[config.mk]
export PLATFORM = asap7
export DESIGN_NAME = fft_frame_feeder
export DESIGN_NICKNAME = d
export VERILOG_FILES = /design/src/rtl/fft_pkg.sv /design/src/rtl/axis_out_reg.sv /design/src/rtl/fft_frame_feeder.sv
export SDC_FILE = /design/constraint.sdc
export NUM_CORES = 1
export LEC_CHECK = 0
export BUFFER_PORTS_ARGS = -buffer_cell BUFx2_ASAP7_75t_R
export CAP_MARGIN = 40
export CORE_ASPECT_RATIO = 0.7
export CORE_MARGIN = 2.5
export CORE_UTILIZATION = 46
export CORNER = TC
export CTS_BUF_LIST = BUFx4_ASAP7_75t_R BUFx8_ASAP7_75t_R BUFx16f_ASAP7_75t_R
export DETAILED_ROUTE_END_ITERATION = 16
export PLACE_DENSITY = 0.78
export SYNTH_ARGS = -nofsm -noshare
export SYNTH_HDL_FRONTEND = slang
export SYNTH_SLANG_ARGS = --single-unit
[constraint.sdc]
# times in ps, capacitances in fF
create_clock -name aclk -period 260 [get_ports aclk]
set_input_delay 13 -clock aclk [delete_from_list [all_inputs] [get_ports aclk]]
set_output_delay 13 -clock aclk [all_outputs]
set_load 1 [all_outputs]
[src/rtl/fft_pkg.sv]
`default_nettype none
// ============================================================================
// Module   : fft_pkg
// Purpose  : Shared types and constants for the FFT frame feeder.
//            - state_t : feeder FSM states
//            - DATA_W  : default complex sample width {imag, real}
//            - REAL_*/IMAG_* : single-precision float field positions
//            - CFG_FWD_INV_BIT : forward(1)/inverse(0) bit in the config word
// Revision : 1.0  initial release
// ============================================================================
package fft_pkg;

  typedef enum logic [2:0] {
    ST_IDLE  = 3'd0,
    ST_CFG   = 3'd1,
    ST_DATA  = 3'd2,
    ST_DRAIN = 3'd3,
    ST_GAP   = 3'd4
  } state_t;

  localparam int DATA_W   = 64;
  localparam int REAL_MSB = 31;
  localparam int REAL_LSB = 0;
  localparam int IMAG_MSB = 63;
  localparam int IMAG_LSB = 32;

  localparam int CFG_FWD_INV_BIT = 0;

  // True when a config word selects a forward transform.
  function automatic logic cfg_is_forward(input logic [7:0] cfg);
    return cfg[CFG_FWD_INV_BIT];
  endfunction

endpackage
`default_nettype wire

[src/rtl/axis_out_reg.sv]
`default_nettype none
// ============================================================================
// Module   : axis_out_reg
// Purpose  : One-entry AXI-Stream output register. A load captures data and
//            last and raises valid; valid drops on an output handshake with
//            no new load. Contents are frozen while valid && !ready.
// Ports    : clk, rst_n      - clock, asynchronous active-low reset
//            load            - capture load_data/load_last this cycle
//            load_data/last  - beat to capture
//            out_ready       - downstream ready
//            out_data/valid/last - registered stream outputs
//            slot_free       - a load may be accepted this cycle
// Revision : 1.0  initial release
// ============================================================================
module axis_out_reg #(
  parameter int DATA_W = 64
) (
  input  logic              clk,
  input  logic              rst_n,
  input  logic              load,
  input  logic [DATA_W-1:0] load_data,
  input  logic              load_last,
  input  logic              out_ready,
  output logic [DATA_W-1:0] out_data,
  output logic              out_valid,
  output logic              out_last,
  output logic              slot_free
);

  // Accept when empty or when the held beat leaves this cycle; this gives
  // full throughput with a single storage slot.
  assign slot_free = !out_valid || out_ready;

  always_ff @(posedge clk or negedge rst_n) begin
    if (!rst_n) begin
      out_data  <= '0;
      out_valid <= 1'b0;
      out_last  <= 1'b0;
    end else if (load) begin
      out_data  <= load_data;
      out_last  <= load_last;
      out_valid <= 1'b1;
    end else if (out_valid && out_ready) begin
      out_valid <= 1'b0;
      out_last  <= 1'b0;
    end
  end

endmodule
`default_nettype wire

[src/rtl/fft_frame_feeder.sv]
`default_nettype none
// ============================================================================
// Module   : fft_frame_feeder
// Purpose  : Cuts a continuous complex-sample stream into FFT frames of
//            FRAME_LEN beats (tlast on the final beat), issues one config
//            beat before each frame, inserts an optional idle gap after each
//            frame, counts completed frames and latches FFT tlast errors.
// Ports    : aclk, aresetn             - clock, asynchronous active-low reset
//            enable                    - permits a new frame to start
//            s_axis_*                  - input sample stream (no tlast)
//            m_axis_data_*             - framed samples to the FFT core
//            m_axis_config_*           - per-frame config beat
//            fft_event_tlast_*         - FFT core error pulses
//            err_clr / err_sticky      - sticky error flag and its clear
//            frame_count               - completed frames, wraps at 2^16
//            busy                      - FSM not idle
// Revision : 1.0  initial release
// ============================================================================
module fft_frame_feeder #(
  parameter int         FRAME_LEN   = 8,
  parameter logic [7:0] CONFIG_WORD = 8'h00,
  parameter int         GAP_CYCLES  = 0,
  parameter int         DATA_W      = fft_pkg::DATA_W
) (
  input  logic              aclk,
  input  logic              aresetn,
  input  logic              enable,
  input  logic [DATA_W-1:0] s_axis_tdata,
  input  logic              s_axis_tvalid,
  output logic              s_axis_tready,
  output logic [DATA_W-1:0] m_axis_data_tdata,
  output logic              m_axis_data_tvalid,
  input  logic              m_axis_data_tready,
  output logic              m_axis_data_tlast,
  output logic [7:0]        m_axis_config_tdata,
  output logic              m_axis_config_tvalid,
  input  logic              m_axis_config_tready,
  input  logic              fft_event_tlast_missing,
  input  logic              fft_event_tlast_unexpected,
  input  logic              err_clr,
  output logic              err_sticky,
  output logic [15:0]       frame_count,
  output logic              busy
);

  import fft_pkg::*;

  localparam int CNT_W = $clog2(FRAME_LEN);
  localparam int GAP_W = (GAP_CYCLES > 1) ? $clog2(GAP_CYCLES) : 1;
  localparam logic [CNT_W-1:0] CNT_LAST = CNT_W'(FRAME_LEN - 1);
  localparam logic [GAP_W-1:0] GAP_LAST = GAP_W'((GAP_CYCLES > 0) ? GAP_CYCLES - 1 : 0);

  state_t           state, state_nx;
  logic [CNT_W-1:0] cnt;
  logic [GAP_W-1:0] gap_cnt;
  logic             cfg_valid;
  logic             slot_free;
  logic             in_fire;
  logic             out_fire;
  logic             last_in;
  logic             gap_done;

  assign s_axis_tready = (state == ST_DATA) && slot_free;
  assign in_fire       = s_axis_tvalid && s_axis_tready;
  assign out_fire      = m_axis_data_tvalid && m_axis_data_tready;
  assign last_in       = (cnt == CNT_LAST);
  assign gap_done      = (gap_cnt == GAP_LAST);

  assign m_axis_config_tdata  = CONFIG_WORD;
  assign m_axis_config_tvalid = cfg_valid;
  assign busy                 = (state != ST_IDLE);

  axis_out_reg #(
    .DATA_W (DATA_W)
  ) u_out_reg (
    .clk       (aclk),
    .rst_n     (aresetn),
    .load      (in_fire),
    .load_data (s_axis_tdata),
    .load_last (last_in),
    .out_ready (m_axis_data_tready),
    .out_data  (m_axis_data_tdata),
    .out_valid (m_axis_data_tvalid),
    .out_last  (m_axis_data_tlast),
    .slot_free (slot_free)
  );

  always_comb begin
    state_nx = state;
    unique case (state)
      ST_IDLE:  if (enable) state_nx = ST_CFG;
      ST_CFG:   if (m_axis_config_tready) state_nx = ST_DATA;
      ST_DATA:  if (in_fire && last_in) state_nx = ST_DRAIN;
      // The tlast beat may already be leaving in the first DRAIN cycle.
      ST_DRAIN: if (out_fire && m_axis_data_tlast)
                  state_nx = (GAP_CYCLES > 0) ? ST_GAP : ST_IDLE;
      ST_GAP:   if (gap_done) state_nx = ST_IDLE;
      default:  state_nx = ST_IDLE;
    endcase
  end

  always_ff @(posedge aclk or negedge aresetn) begin
    if (!aresetn) begin
      state       <= ST_IDLE;
      cfg_valid   <= 1'b0;
      cnt         <= '0;
      gap_cnt     <= '0;
      frame_count <= '0;
      err_sticky  <= 1'b0;
    end else begin
      state <= state_nx;
      // Registered so config tvalid rises on CFG entry and holds until taken.
      cfg_valid <= (state_nx == ST_CFG);

      if (in_fire)
        cnt <= last_in ? '0 : cnt + 1'b1;

      if (state == ST_GAP)
        gap_cnt <= gap_done ? '0 : gap_cnt + 1'b1;
      else
        gap_cnt <= '0;

      if (state == ST_DRAIN && out_fire && m_axis_data_tlast)
        frame_count <= frame_count + 16'd1;

      // Set has priority over clear.
      if (fft_event_tlast_missing || fft_event_tlast_unexpected)
        err_sticky <= 1'b1;
      else if (err_clr)
        err_sticky <= 1'b0;
    end
  end

endmodule
`default_nettype wire

Word-level counts from Yosys, hierarchy flattened
Index checks and enable logic that the tools add are counted.
{"block": "word_totals", "output_inout_bits": 94, "reg_bits": 91}
{"block": "op_classes", "add_sub_neg": 3, "n_mux": 14, "n_eq_ne": 6, "reduce_logical": 14}
{"cell": "2-to-1 mux 3 bit", "count": 6}
{"cell": "adder 16 x 1 -> 16 bit (second input constant)", "count": 1}
{"cell": "case mux 3 bit (5 select lines)", "count": 1}
{"cell": "logical AND 1 bit", "count": 7}
{"cell": "2-to-1 mux 1 bit", "count": 7}
{"cell": "== test 3 x 1 -> 1 bit (second input constant)", "count": 2}
{"cell": "== test 3 x 2 -> 1 bit (second input constant)", "count": 2}
{"cell": "== test 3 bit (second input constant)", "count": 2}
{"cell": "nonzero test 2 bit", "count": 2}
{"cell": "adder 3 x 1 -> 3 bit (second input constant)", "count": 1}
{"cell": "logical NOT 3 bit", "count": 1}
{"cell": "nonzero test 3 bit", "count": 1}
{"cell": "logical OR 1 bit", "count": 2}
{"cell": "adder 1 bit (second input constant)", "count": 1}
{"cell": "logical NOT 1 bit", "count": 1}

Depth between registers and ports, before layout
Gate-level depths: netlist of run 1.
{"block": "logic_depth", "ltp_word": 8, "ltp_mapped": 6}

Cells and area by module
Synthesis of run 1 repeated with hierarchy kept, for this count alone.
{"block": "hier_totals", "hier_cells": 397, "hier_area_um2": 59.355}
{"mod": "axis_out_reg", "area_per_inst_um2": 41.976, "instances": 1, "cells_per_inst": 282}
{"mod": "fft_frame_feeder", "area_per_inst_um2": 17.379, "instances": 1, "cells_per_inst": 115}

Worst setup path before layout of run 1
OpenSTA, ideal clock, no wires.
{"block": "synth_path", "kind": "register to register", "startpoint": "register frame_count[1]", "endpoint": "register frame_count[7]", "n_path_buf": 1, "stages_incl_launch_ff": 6, "arrival_time_ps": 247.7, "slack_ps": -12.6, "path_cell_list": "DFFASRHQNx1 > OR4x1 > OR5x1 > BUFx6f > OR4x1 > XNOR2x1"}
{"block": "synth_via", "elab_chain_len": 1}
{"element": "start: declaration", "line": "fft_frame_feeder.sv:42", "rtl": "output logic [15:0] frame_count,"}
{"element": "start signal: assignment", "line": "fft_frame_feeder.sv:124", "rtl": "frame_count <= frame_count + 16'd1;"}
{"element": "adder 16 x 1 -> 16 bit", "line": "fft_frame_feeder.sv:124"}
No other way between the ends.
A chain may end at the register's enable or synchronous reset.

Worst setup path after layout of run 1
{"block": "layout_path", "startpoint": "register frame_count[3]", "endpoint": "register frame_count[10]"}
The elaborated chain is that of the path after synthesis.

==> reports/results.ini, run 1 <==
[logic_synthesis]
synth_top_cells_by_area=DFFASRHQNx1, AND2x2, AO21x1
synth-simple-area-share_pct=15.3
synth.distinct_cells=24
yosys.area.top_type=DFFASRHQNx1
syn_inst=391
yosysWarnings=1
synth_seq_cells=89
synth_area_um2=57.8
ys_seq_area_share_pct=58.4
synth-compound-area-share_pct=11.7
syn_avg_cell_area_um2=0.148
synth_top_area_share_pct=58.4
synth_comb_area_leader=simple AND/OR/NAND/NOR gates
synth_xor_area_share_pct=4.27
synth_fa_ha_area_share_pct=0

[critical_path]
max_stage_delay_ps=64
cpLargestDelayFamily=simple AND/OR/NAND/NOR gates
arrival_ps=312
crit_slowest_cell=DFFASRHQNx1
path_cells=OR4x1, OR5x1, BUFx3, OR4x1, XNOR2x2
endpoint_kind=flip-flop
rr_worst_depth=5
crit_buf_inv=1
crit_path_frequent_cell=OR4x1
crit_fanout=3
cp.required_ps=310
path_class=flip-flop to flip-flop
critPathLaunchType=flip-flop
cp.depth=5

[sta]
finClkSkew_ps=3.65
fmax_mhz=3810
hold_viol_final=0
relSlewSlack_pct=52.9
finalSetupViolations=8
finalSetupTns_ps=-5.46
fin_hold_ws_ps=2.83
fin_ws_ps=-2.54
rsz0062_at_grt=true
slew_violations=0
worst_pin_slew_ps=151
finalCritPeriodShare_pct=101
period_needed_ps=263

[global_route]
grt_start_max_net_pins=41
grt_pass1_wl_um=2580
grt.total_usage_pct=7.66
grt_pass1_vias=4824
grt.overflow.total=0

[clocking]
root_buffer=BUFx4
clock_latency_ps=63
cts_tree=done
h-tree-depth=3
cts_sinks=89
path_clk_slew_ps=25
cts_buffer_depth=2
cts_buffers=9

[routing]
wl_per_cell_um=1.98
viasPerCell=5.76
ant_nets=0
drtIter0Drc=70
drt-total-wl_um=1830
firstDrtPassIters=4
drc_errors=0
vias=5309

[place]
hpwlAfterDp_um=1230
placed_cells=709
portBuffers=158
place.gp.congestion=0.551

[pwr]
leakagePower_uw=0.0647
pwr-share-clk_pct=11.3
internal_power_uw=1240
power_uw=1860
pwr-share-seq_pct=36.8
combinationalPowerShare_pct=51.9
peakVddDrop_uv=6610
netSwitchingFraction_pct=33.6
power_density_nw_per_um2=20300
p_switching_uw=626

[floorplan]
start_util_pct=48.6
core_area_um2=119
die_h_um=14.4
ios=167
rows=33
die-area_um2=264
die_x_um=18.4

[worst_hold_path]
hold_path_class=primary input to flip-flop
min_path_cells=4

[finish]
most-common-layout-cells=BUFx2, DFFASRHQNx1, TIEHIx1
final_util_pct=77.3
area_growth_syn_to_layout_pct=59.0
layout_commonest_cell=BUFx2
final_cell_count_no_fill=922
diodes=0
final_layout_size_suffix_gt1_share_pct=56.2
fin_nets=925

[status]
violations=setup timing
status=finished, violations left

[flow_run]
drv_cap=0

## synth_stat cells, drive strengths merged
cell type / count
AOI21: 1
INV: 90
OR4: 10
BUF: 24
TIELO: 1
XNOR2: 14
OAI21: 3
OA211: 2
TIEHI: 1
XOR2: 1
NOR3: 2
OR5: 2
AO221: 1
AND2: 65
NAND2: 2
OR2: 3
NOR2: 4
DFFASRHQN: 89
OR3: 9
OA21: 3
AO21: 64
## power by group through the flow
stage | sequential [uW] | combinational [uW] | clock (uW)
6_report | 687 | 968 | 210
5_1_grt | 695 | 1020 | 224
4_1_cts | 685 | 927 | 212
3_5_place_dp | 698 | 875 | 0
3_3_place_gp | 694 | 864 | 0
2_1_floorplan | 699 | 573 | 0
## per-layer routing
metal | vias to the layer above | GRT usage [%] | wire, um
M7 | - | 0 | 0
M6 | 0 | 0 | 0
M5 | 0 | 3.40 | 125
M4 | 101 | 4.92 | 276
M3 | 457 | 14.8 | 872
M2 | 2756 | 14.6 | 551
M1 | 1995 | - | -
## cell families (layout without fill, tap and decap cells)
family | Yosys count | after routing
buffers and inverters | 114 | 484
DFF | 89 | 89
other | 2 | 97
and+or+nand+nor | 97 | 97
AOI/OAI and AO/OA | 74 | 74
xor gates and xnor gates | 15 | 15
## timing repair
action | in CTS | in global routing
endpoints found under the hold margin | 100 | 47
gates resized for setup | 1 | 9
setup buffers | 1 | 4
pin swaps | 2 | 10
cloned | 0 | 0
endpoints found under the setup margin | 44 | 64
hold buffers | 146 | 47
## flip-flops by register name, summed over array words and instances, names as in the netlist
signal	count
frame_count	16
m_axis_config_tvalid	1
err_sticky	1
u_out_reg.out_valid	1
cnt	3
u_out_reg.out_data	64
u_out_reg.out_last	1
state	2
## worst min-delay path, cell delays in order
cell,delay [ps]
BUFx2,15
BUFx2,17
BUFx2,17
AO21x1,20
## area by class of cell
cell class	count	area, um^2
Multi-Input combinational cell	186	18.1
Timing Repair Buffer	379	28.5
Inverter	90	3.98
Clock buffer	11	1.12
Clock inverter	4	0.248
Sequential cell	89	33.7
Tie cell	97	4.24
Tap cell	66	1.92
Fill cell	512	27.0
## worst paths after layout
kind	start	to	slack, ps
setup / recovery	frame_count[3]	frame_count[10]	-3
hold / removal	s_axis_tdata[16]	u_out_reg.out_data[16]	3
setup reg to reg	frame_count[3]	frame_count[10]	-3
hold reg to reg	u_out_reg.out_data[34]	u_out_reg.out_data[34]	72
max in group asynchronous	aresetn	u_out_reg.out_data[12]	183
min in group asynchronous	aresetn	u_out_reg.out_data[51]	12
## per-stage QoR
step / cell area, um^2 / setup slack (ps)
final: 91.8 / -2.54
after global routing: 91.8 / -7.16
after CTS: 87.8 / 0.0649
after detailed placement: 75.7 / -15.9
after global placement: 75.7 / -5.07
after floorplan: 62.0 / -11.7
No activity file was read; power rests on OpenSTA's default activity.
==> run 2, diff against run 1 <==
--- a/config.mk
+++ b/config.mk
@@ -5,7 +5,7 @@
 export SDC_FILE = /design/constraint.sdc
 export NUM_CORES = 1
 export LEC_CHECK = 0
-export BUFFER_PORTS_ARGS = -buffer_cell BUFx2_ASAP7_75t_R
+export BUFFER_PORTS_ARGS = -buffer_cell BUFx3_ASAP7_75t_R
 export CAP_MARGIN = 40
 export CORE_ASPECT_RATIO = 0.7
 export CORE_MARGIN = 2.5
@@ -13,6 +13,7 @@
 export CORNER = TC
 export CTS_BUF_LIST = BUFx4_ASAP7_75t_R BUFx8_ASAP7_75t_R BUFx16f_ASAP7_75t_R
 export DETAILED_ROUTE_END_ITERATION = 16
+export GPL_TIMING_DRIVEN = 0
 export PLACE_DENSITY = 0.78
 export SYNTH_ARGS = -nofsm -noshare
 export SYNTH_HDL_FRONTEND = slang
==> reports/results.ini, run 2 (same netlist as run 1, synthesis figures left out) <==
[status]
status=finished, violations left
violations=setup timing

[sta]
period_needed_ps=271  ; +8.02 ps
finClkSkew_ps=3.52  ; -0.125 ps
slew_violations=0  ; unchanged
rsz0062_at_grt=true
worst_pin_slew_ps=113  ; -38.0 ps
fmax_mhz=3700  ; -3.0%
relSlewSlack_pct=64.8  ; +12 points
hold_viol_final=0  ; unchanged
finalSetupTns_ps=-77.4  ; -72.0 ps
fin_ws_ps=-10.6  ; -8.02 ps
fin_hold_ws_ps=2.54  ; -0.286 ps
finalCritPeriodShare_pct=104  ; +3.1 points
finalSetupViolations=11  ; +3

[routing]
drtIter0Drc=117  ; +67%
wl_per_cell_um=2.03  ; +2.3%
route.m3.wl_um=951  ; +9.1%
wirelength_m2_um=579  ; +5.1%
drc_errors=0  ; unchanged
ant_nets=0  ; unchanged
vias=5440  ; +2.5%
top_layer=M5
wl_m4_um=290  ; +5.1%
drt-total-wl_um=1920  ; +5.0%
firstDrtPassIters=3  ; -1
viasPerCell=5.75  ; -0.13%

[critical_path]
arrival_ps=316  ; +4 ps
endpoint_kind=flip-flop
crit_slowest_cell=DFFASRHQNx1
critPathLaunchType=flip-flop
cp.required_ps=306  ; -4 ps
path_cells=OR4x1, OR5x1, BUFx6f, OR4x1, XNOR2x1
cpLargestDelayFamily=simple AND/OR/NAND/NOR gates
crit_buf_inv=1  ; unchanged
crit_path_frequent_cell=OR4x1
crit_fanout=5  ; +2
critPathLaunch=frame_count[2]
max_stage_delay_ps=68  ; +4 ps
path_class=flip-flop to flip-flop
rr_startpoint=frame_count[2]

[clocking]
cts_buffers=9  ; unchanged
h-tree-depth=3  ; unchanged
clock_latency_ps=64  ; about the same
path_clk_slew_ps=30  ; +5 ps
root_buffer=BUFx4
cts_sinks=89  ; unchanged
cts_buffer_depth=2  ; unchanged
cts_tree=done

[floorplan]
start_util_pct=48.6  ; unchanged
core_area_um2=119  ; unchanged
die-area_um2=264  ; unchanged
rows=33  ; unchanged
die_h_um=14.4  ; unchanged
die_x_um=18.4  ; unchanged
ios=167  ; unchanged

[finish]
fill_cells=473  ; -7.6%
multi_input_area_um2=18.1  ; unchanged
area_growth_syn_to_layout_pct=67.0
fin_nets=948  ; +2.5%
reg_top3=u_out_reg.out_data x64, frame_count x16, cnt x3
diodes=0  ; unchanged
most-common-layout-cells=BUFx2, BUFx3, DFFASRHQNx1, TIEHIx1, INVx1
final_cell_count_no_fill=946  ; +2.6%
final_layout_size_suffix_gt1_share_pct=57.4  ; +1.2 points
final-seq-area_um2=33.7  ; unchanged
largest_register=u_out_reg.out_data
largest_reg_flops=64  ; unchanged
layout_commonest_cell=BUFx2

[worst_hold_path]
hold_path_class=primary input to asynchronous set/reset pin

[pwr]
peakVddDrop_uv=6440  ; -2.6%
leakagePower_uw=0.0740  ; +14%
power_density_nw_per_um2=20400  ; +0.46%
power_uw=1970  ; +5.5%

[flow_run]
drv_cap=0  ; unchanged

[global_route]
grt_pass1_vias=4945  ; +2.5%
grt.overflow.total=0  ; unchanged
grt_pass1_wl_um=2600  ; +0.70%
grt_start_max_net_pins=40  ; -2.4%
grt.total_usage_pct=7.71  ; +0.051 points

[place]
portBuffers=158  ; unchanged
place.gp.congestion=0.533  ; -3.3%
hpwlAfterDp_um=1260  ; +1.9%
placed_cells=712  ; +0.42%

run 2: repair_timing:
action,in CTS,in global routing
setup buffers,9,2
gates resized for setup,8,4
hold buffers,148,58
setup endpoints to repair,78,64
pin swaps,8,6
cloned,1,0
hold endpoints to repair,92,58
run 2: routing by layer:
metal / track usage (%) / vias up
M4: 5.29 / 101
M7: 0 / -
M2: 14.1 / 2835
M1: - / 2039
M6: 0 / 0
M3: 15.7 / 465
M5: 2.76 / 0
run 2: cell type report:
class,instances,share of cell area (%)
flip-flops and latches,89,35.0
multi-input cells,186,18.7
repair buffers,378,31.8
tie cells,97,4.40
plain buffers,24,2.21
inverters,90,4.13
clock buffers,12,1.35
clock inverters,4,0.348
well taps,66,2.00
run 2: where the power goes:
group / total [uW] / internal (uW) / leakage, uW / switching [uW]
Sequential: 691 / 623 / 0.0153 / 68.0
Combinational: 1040 / 602 / 0.0567 / 439
Clock: 235 / 95.9 / 0.00194 / 139
Total: 1970 / 1320 / 0.0740 / 646
run 2: worst paths after layout:
check                                         end  slack, ps  cells after the start
setup / recovery                   frame_count[7]        -11                      5
hold / removal             u_out_reg.out_data[29]          3                      5
setup reg to reg                   frame_count[7]        -11                      5
hold reg to reg            u_out_reg.out_data[34]         72                      2
max in group asynchronous  u_out_reg.out_data[60]        194                      6
min in group aclk                        state[1]          8                      5
run 2: per-stage QoR:
step           cell area (um^2)  util, %  setup WS, ps
2_1_floorplan              62.0        -         -11.7
3_3_place_gp               77.7     65.4         -26.1
3_5_place_dp               78.5     66.0         -27.4
4_1_cts                    91.9     77.3         -11.3
5_1_grt                    96.4     81.1         -17.6
6_report                   96.4     81.1         -10.6
run 2: worst min-delay path, cell delays in order:
cell	delay (ps)
BUFx2	13
BUFx2	16
BUFx2	16
BUFx3	18
BUFx24	26
==> run 3, diff against run 2 <==
==> constraint.sdc (replaced) <==
# times in ps, capacitances in fF
create_clock -name aclk -period 220 [get_ports aclk]
set_input_delay 11 -clock aclk [delete_from_list [all_inputs] [get_ports aclk]]
set_output_delay 11 -clock aclk [all_outputs]
set_load 1 [all_outputs]
==> reports/results.ini, run 3 (same netlist as run 1, synthesis figures left out) <==
[status]
status=finished, violations left
violations=setup timing

[routing]
viasPerCell=6.00  ; +4.3%
drc_errors=0  ; unchanged
drtIter0Drc=105  ; -10%
vias=5758  ; +5.8%
wl_per_cell_um=2.22  ; +9.7%
firstDrtPassIters=4  ; +1
ant_nets=0  ; unchanged
drt-total-wl_um=2130  ; +11%

[place]
place.gp.congestion=0.553  ; +3.6%
hpwlAfterDp_um=1270  ; +0.84%
place_area_um2=80.7  ; +2.8%
portBuffers=158  ; unchanged

[clocking]
cts_tree=done
cts_buffers=9  ; unchanged
h-tree-depth=3  ; unchanged
cts_sinks=89  ; unchanged
path_clk_slew_ps=25  ; -5 ps
root_buffer=BUFx4
cts_buffer_depth=2  ; unchanged
clock_latency_ps=65  ; about the same

[global_route]
top_usage_layer=M2
grt.total_usage_pct=8.36  ; +0.66 points
grt_pass1_vias=5047  ; +2.1%
grtUsagem4_pct=4.89  ; -0.40 points
grt.overflow.total=0  ; unchanged
grt_pass1_wl_um=2820  ; +8.7%
grt_start_max_net_pins=39  ; -2.5%
m2_usage_pct=16.6  ; +2.5 points
grt_use_m3_pct=16.5  ; +0.81 points

[sta]
fin_hold_ws_ps=4.91  ; +2.37 ps
rsz0062_at_grt=true
fin_ws_ps=-50.6  ; -40.1 ps
finalSetupViolations=86  ; +75
fmax_mhz=3700  ; about the same
period_needed_ps=271  ; +0.0652 ps
finalSetupTns_ps=-3708  ; -3631 ps
slew_violations=0  ; unchanged
finClkSkew_ps=3.94  ; +0.418 ps
worst_pin_slew_ps=104  ; -8.75 ps
finalCritPeriodShare_pct=123  ; +19 points
relSlewSlack_pct=67.5  ; +2.7 points
hold_viol_final=0  ; unchanged

[critical_path]
critPathLaunchType=flip-flop
crit_fanout=10  ; +5
arrival_ps=329  ; +12 ps
cp.required_ps=278  ; -28 ps
endpoint_kind=flip-flop
path_class=flip-flop to flip-flop

[pwr]
power_density_nw_per_um2=25000  ; +23%
peakVddDrop_uv=7660  ; +19%
leakagePower_uw=0.0822  ; +11%

[finish]
final-seq-area_um2=33.7  ; unchanged
largest_reg_flops=64  ; unchanged
reg_top3=u_out_reg.out_data x64, frame_count x16, cnt x3
design_area_um2=101  ; +4.7%
fin_nets=963  ; +1.6%
area_growth_syn_to_layout_pct=74.9
diodes=0  ; unchanged
layout_commonest_cell=BUFx2
largest_register=u_out_reg.out_data
most-common-layout-cells=BUFx2, BUFx3, DFFASRHQNx1, TIEHIx1, INVx1
fill_cells=456  ; -3.6%
multi_input_area_um2=19.7  ; +9.2%
final_layout_size_suffix_gt1_share_pct=58.3  ; +0.89 points

[floorplan]
rows=33  ; unchanged
core_area_um2=119  ; unchanged
ios=167  ; unchanged
die_h_um=14.4  ; unchanged
start_util_pct=48.6  ; unchanged
die-area_um2=264  ; unchanged
die_x_um=18.4  ; unchanged

[flow_run]
drv_cap=0  ; unchanged

[worst_hold_path]
hold_path_class=primary input to flip-flop

-- run 3: final timing paths --
check | startpoint | endpoint | slack [ps] | cells past startpoint
worst max-delay path | state[0] | u_out_reg.out_data[46] | -51 | 7
worst min-delay path | m_axis_config_tready | state[1] | 5 | 5
worst max register to register | state[0] | u_out_reg.out_data[46] | -51 | 7
worst min register to register | u_out_reg.out_data[34] | u_out_reg.out_data[34] | 73 | 2
max in group asynchronous | aresetn | cnt[0] | 135 | 7
min in group asynchronous | aresetn | u_out_reg.out_data[35] | 22 | 6
-- run 3: per-layer routing --
metal	vias up	wire length, um
M7	-	0
M6	0	0
M2	3046	663
M5	0	123
M4	103	302
M1	2067	-
M3	542	1040
-- run 3: worst max-delay path, stage by stage, from the launching register on --
cell and delay, ps:
DFFASRHQNx1 70, BUFx3 26, INVx2 8, OR4x2 56
BUFx3 27, BUFx3 26, AND2x2 25, AO21x1 23
-- run 3: layout make-up --
cell class | instances | area share [%]
timing repair inverter | 1 | 0.0866
clock buffer | 12 | 1.29
buffer | 22 | 3.10
tie | 97 | 4.20
multi-input combinational | 186 | 19.5
inverter | 90 | 4.01
sequential | 89 | 33.4
clock inverter | 3 | 0.202
tap | 66 | 1.91
timing repair buffer | 394 | 32.3
-- run 3: metrics by stage --
step | instances | total power [uW] | utilization, % | worst slack, ps
final | 960 | 2530 | 85.0 | -50.6
after detailed placement | 712 | 2040 | 67.9 | -68.2
after global routing | 960 | 2610 | 85.0 | -53.9
after floorplan | 486 | 1610 | - | -51.6
after global placement | 710 | 2020 | 67.4 | -67.4
after CTS | 904 | 2470 | 81.4 | -54.7
-- run 3: timing repair --
| item | 4_1_cts | 5_1_grt |
|---|---|---|
| gates resized for setup | 30 | 8 |
| cloned | 6 | 1 |
| hold buffers | 151 | 55 |
| setup buffers | 21 | 3 |
| pin swaps | 14 | 10 |
| endpoints found under the setup margin | 85 | 87 |
| hold endpoints to repair | 119 | 55 |
-- run 3: where the power goes --
group	internal, uW	switching [uW]	total [uW]
Sequential	736	84.2	821
Combinational	849	591	1440
Clock	110	157	267
Total	1690	832	2530
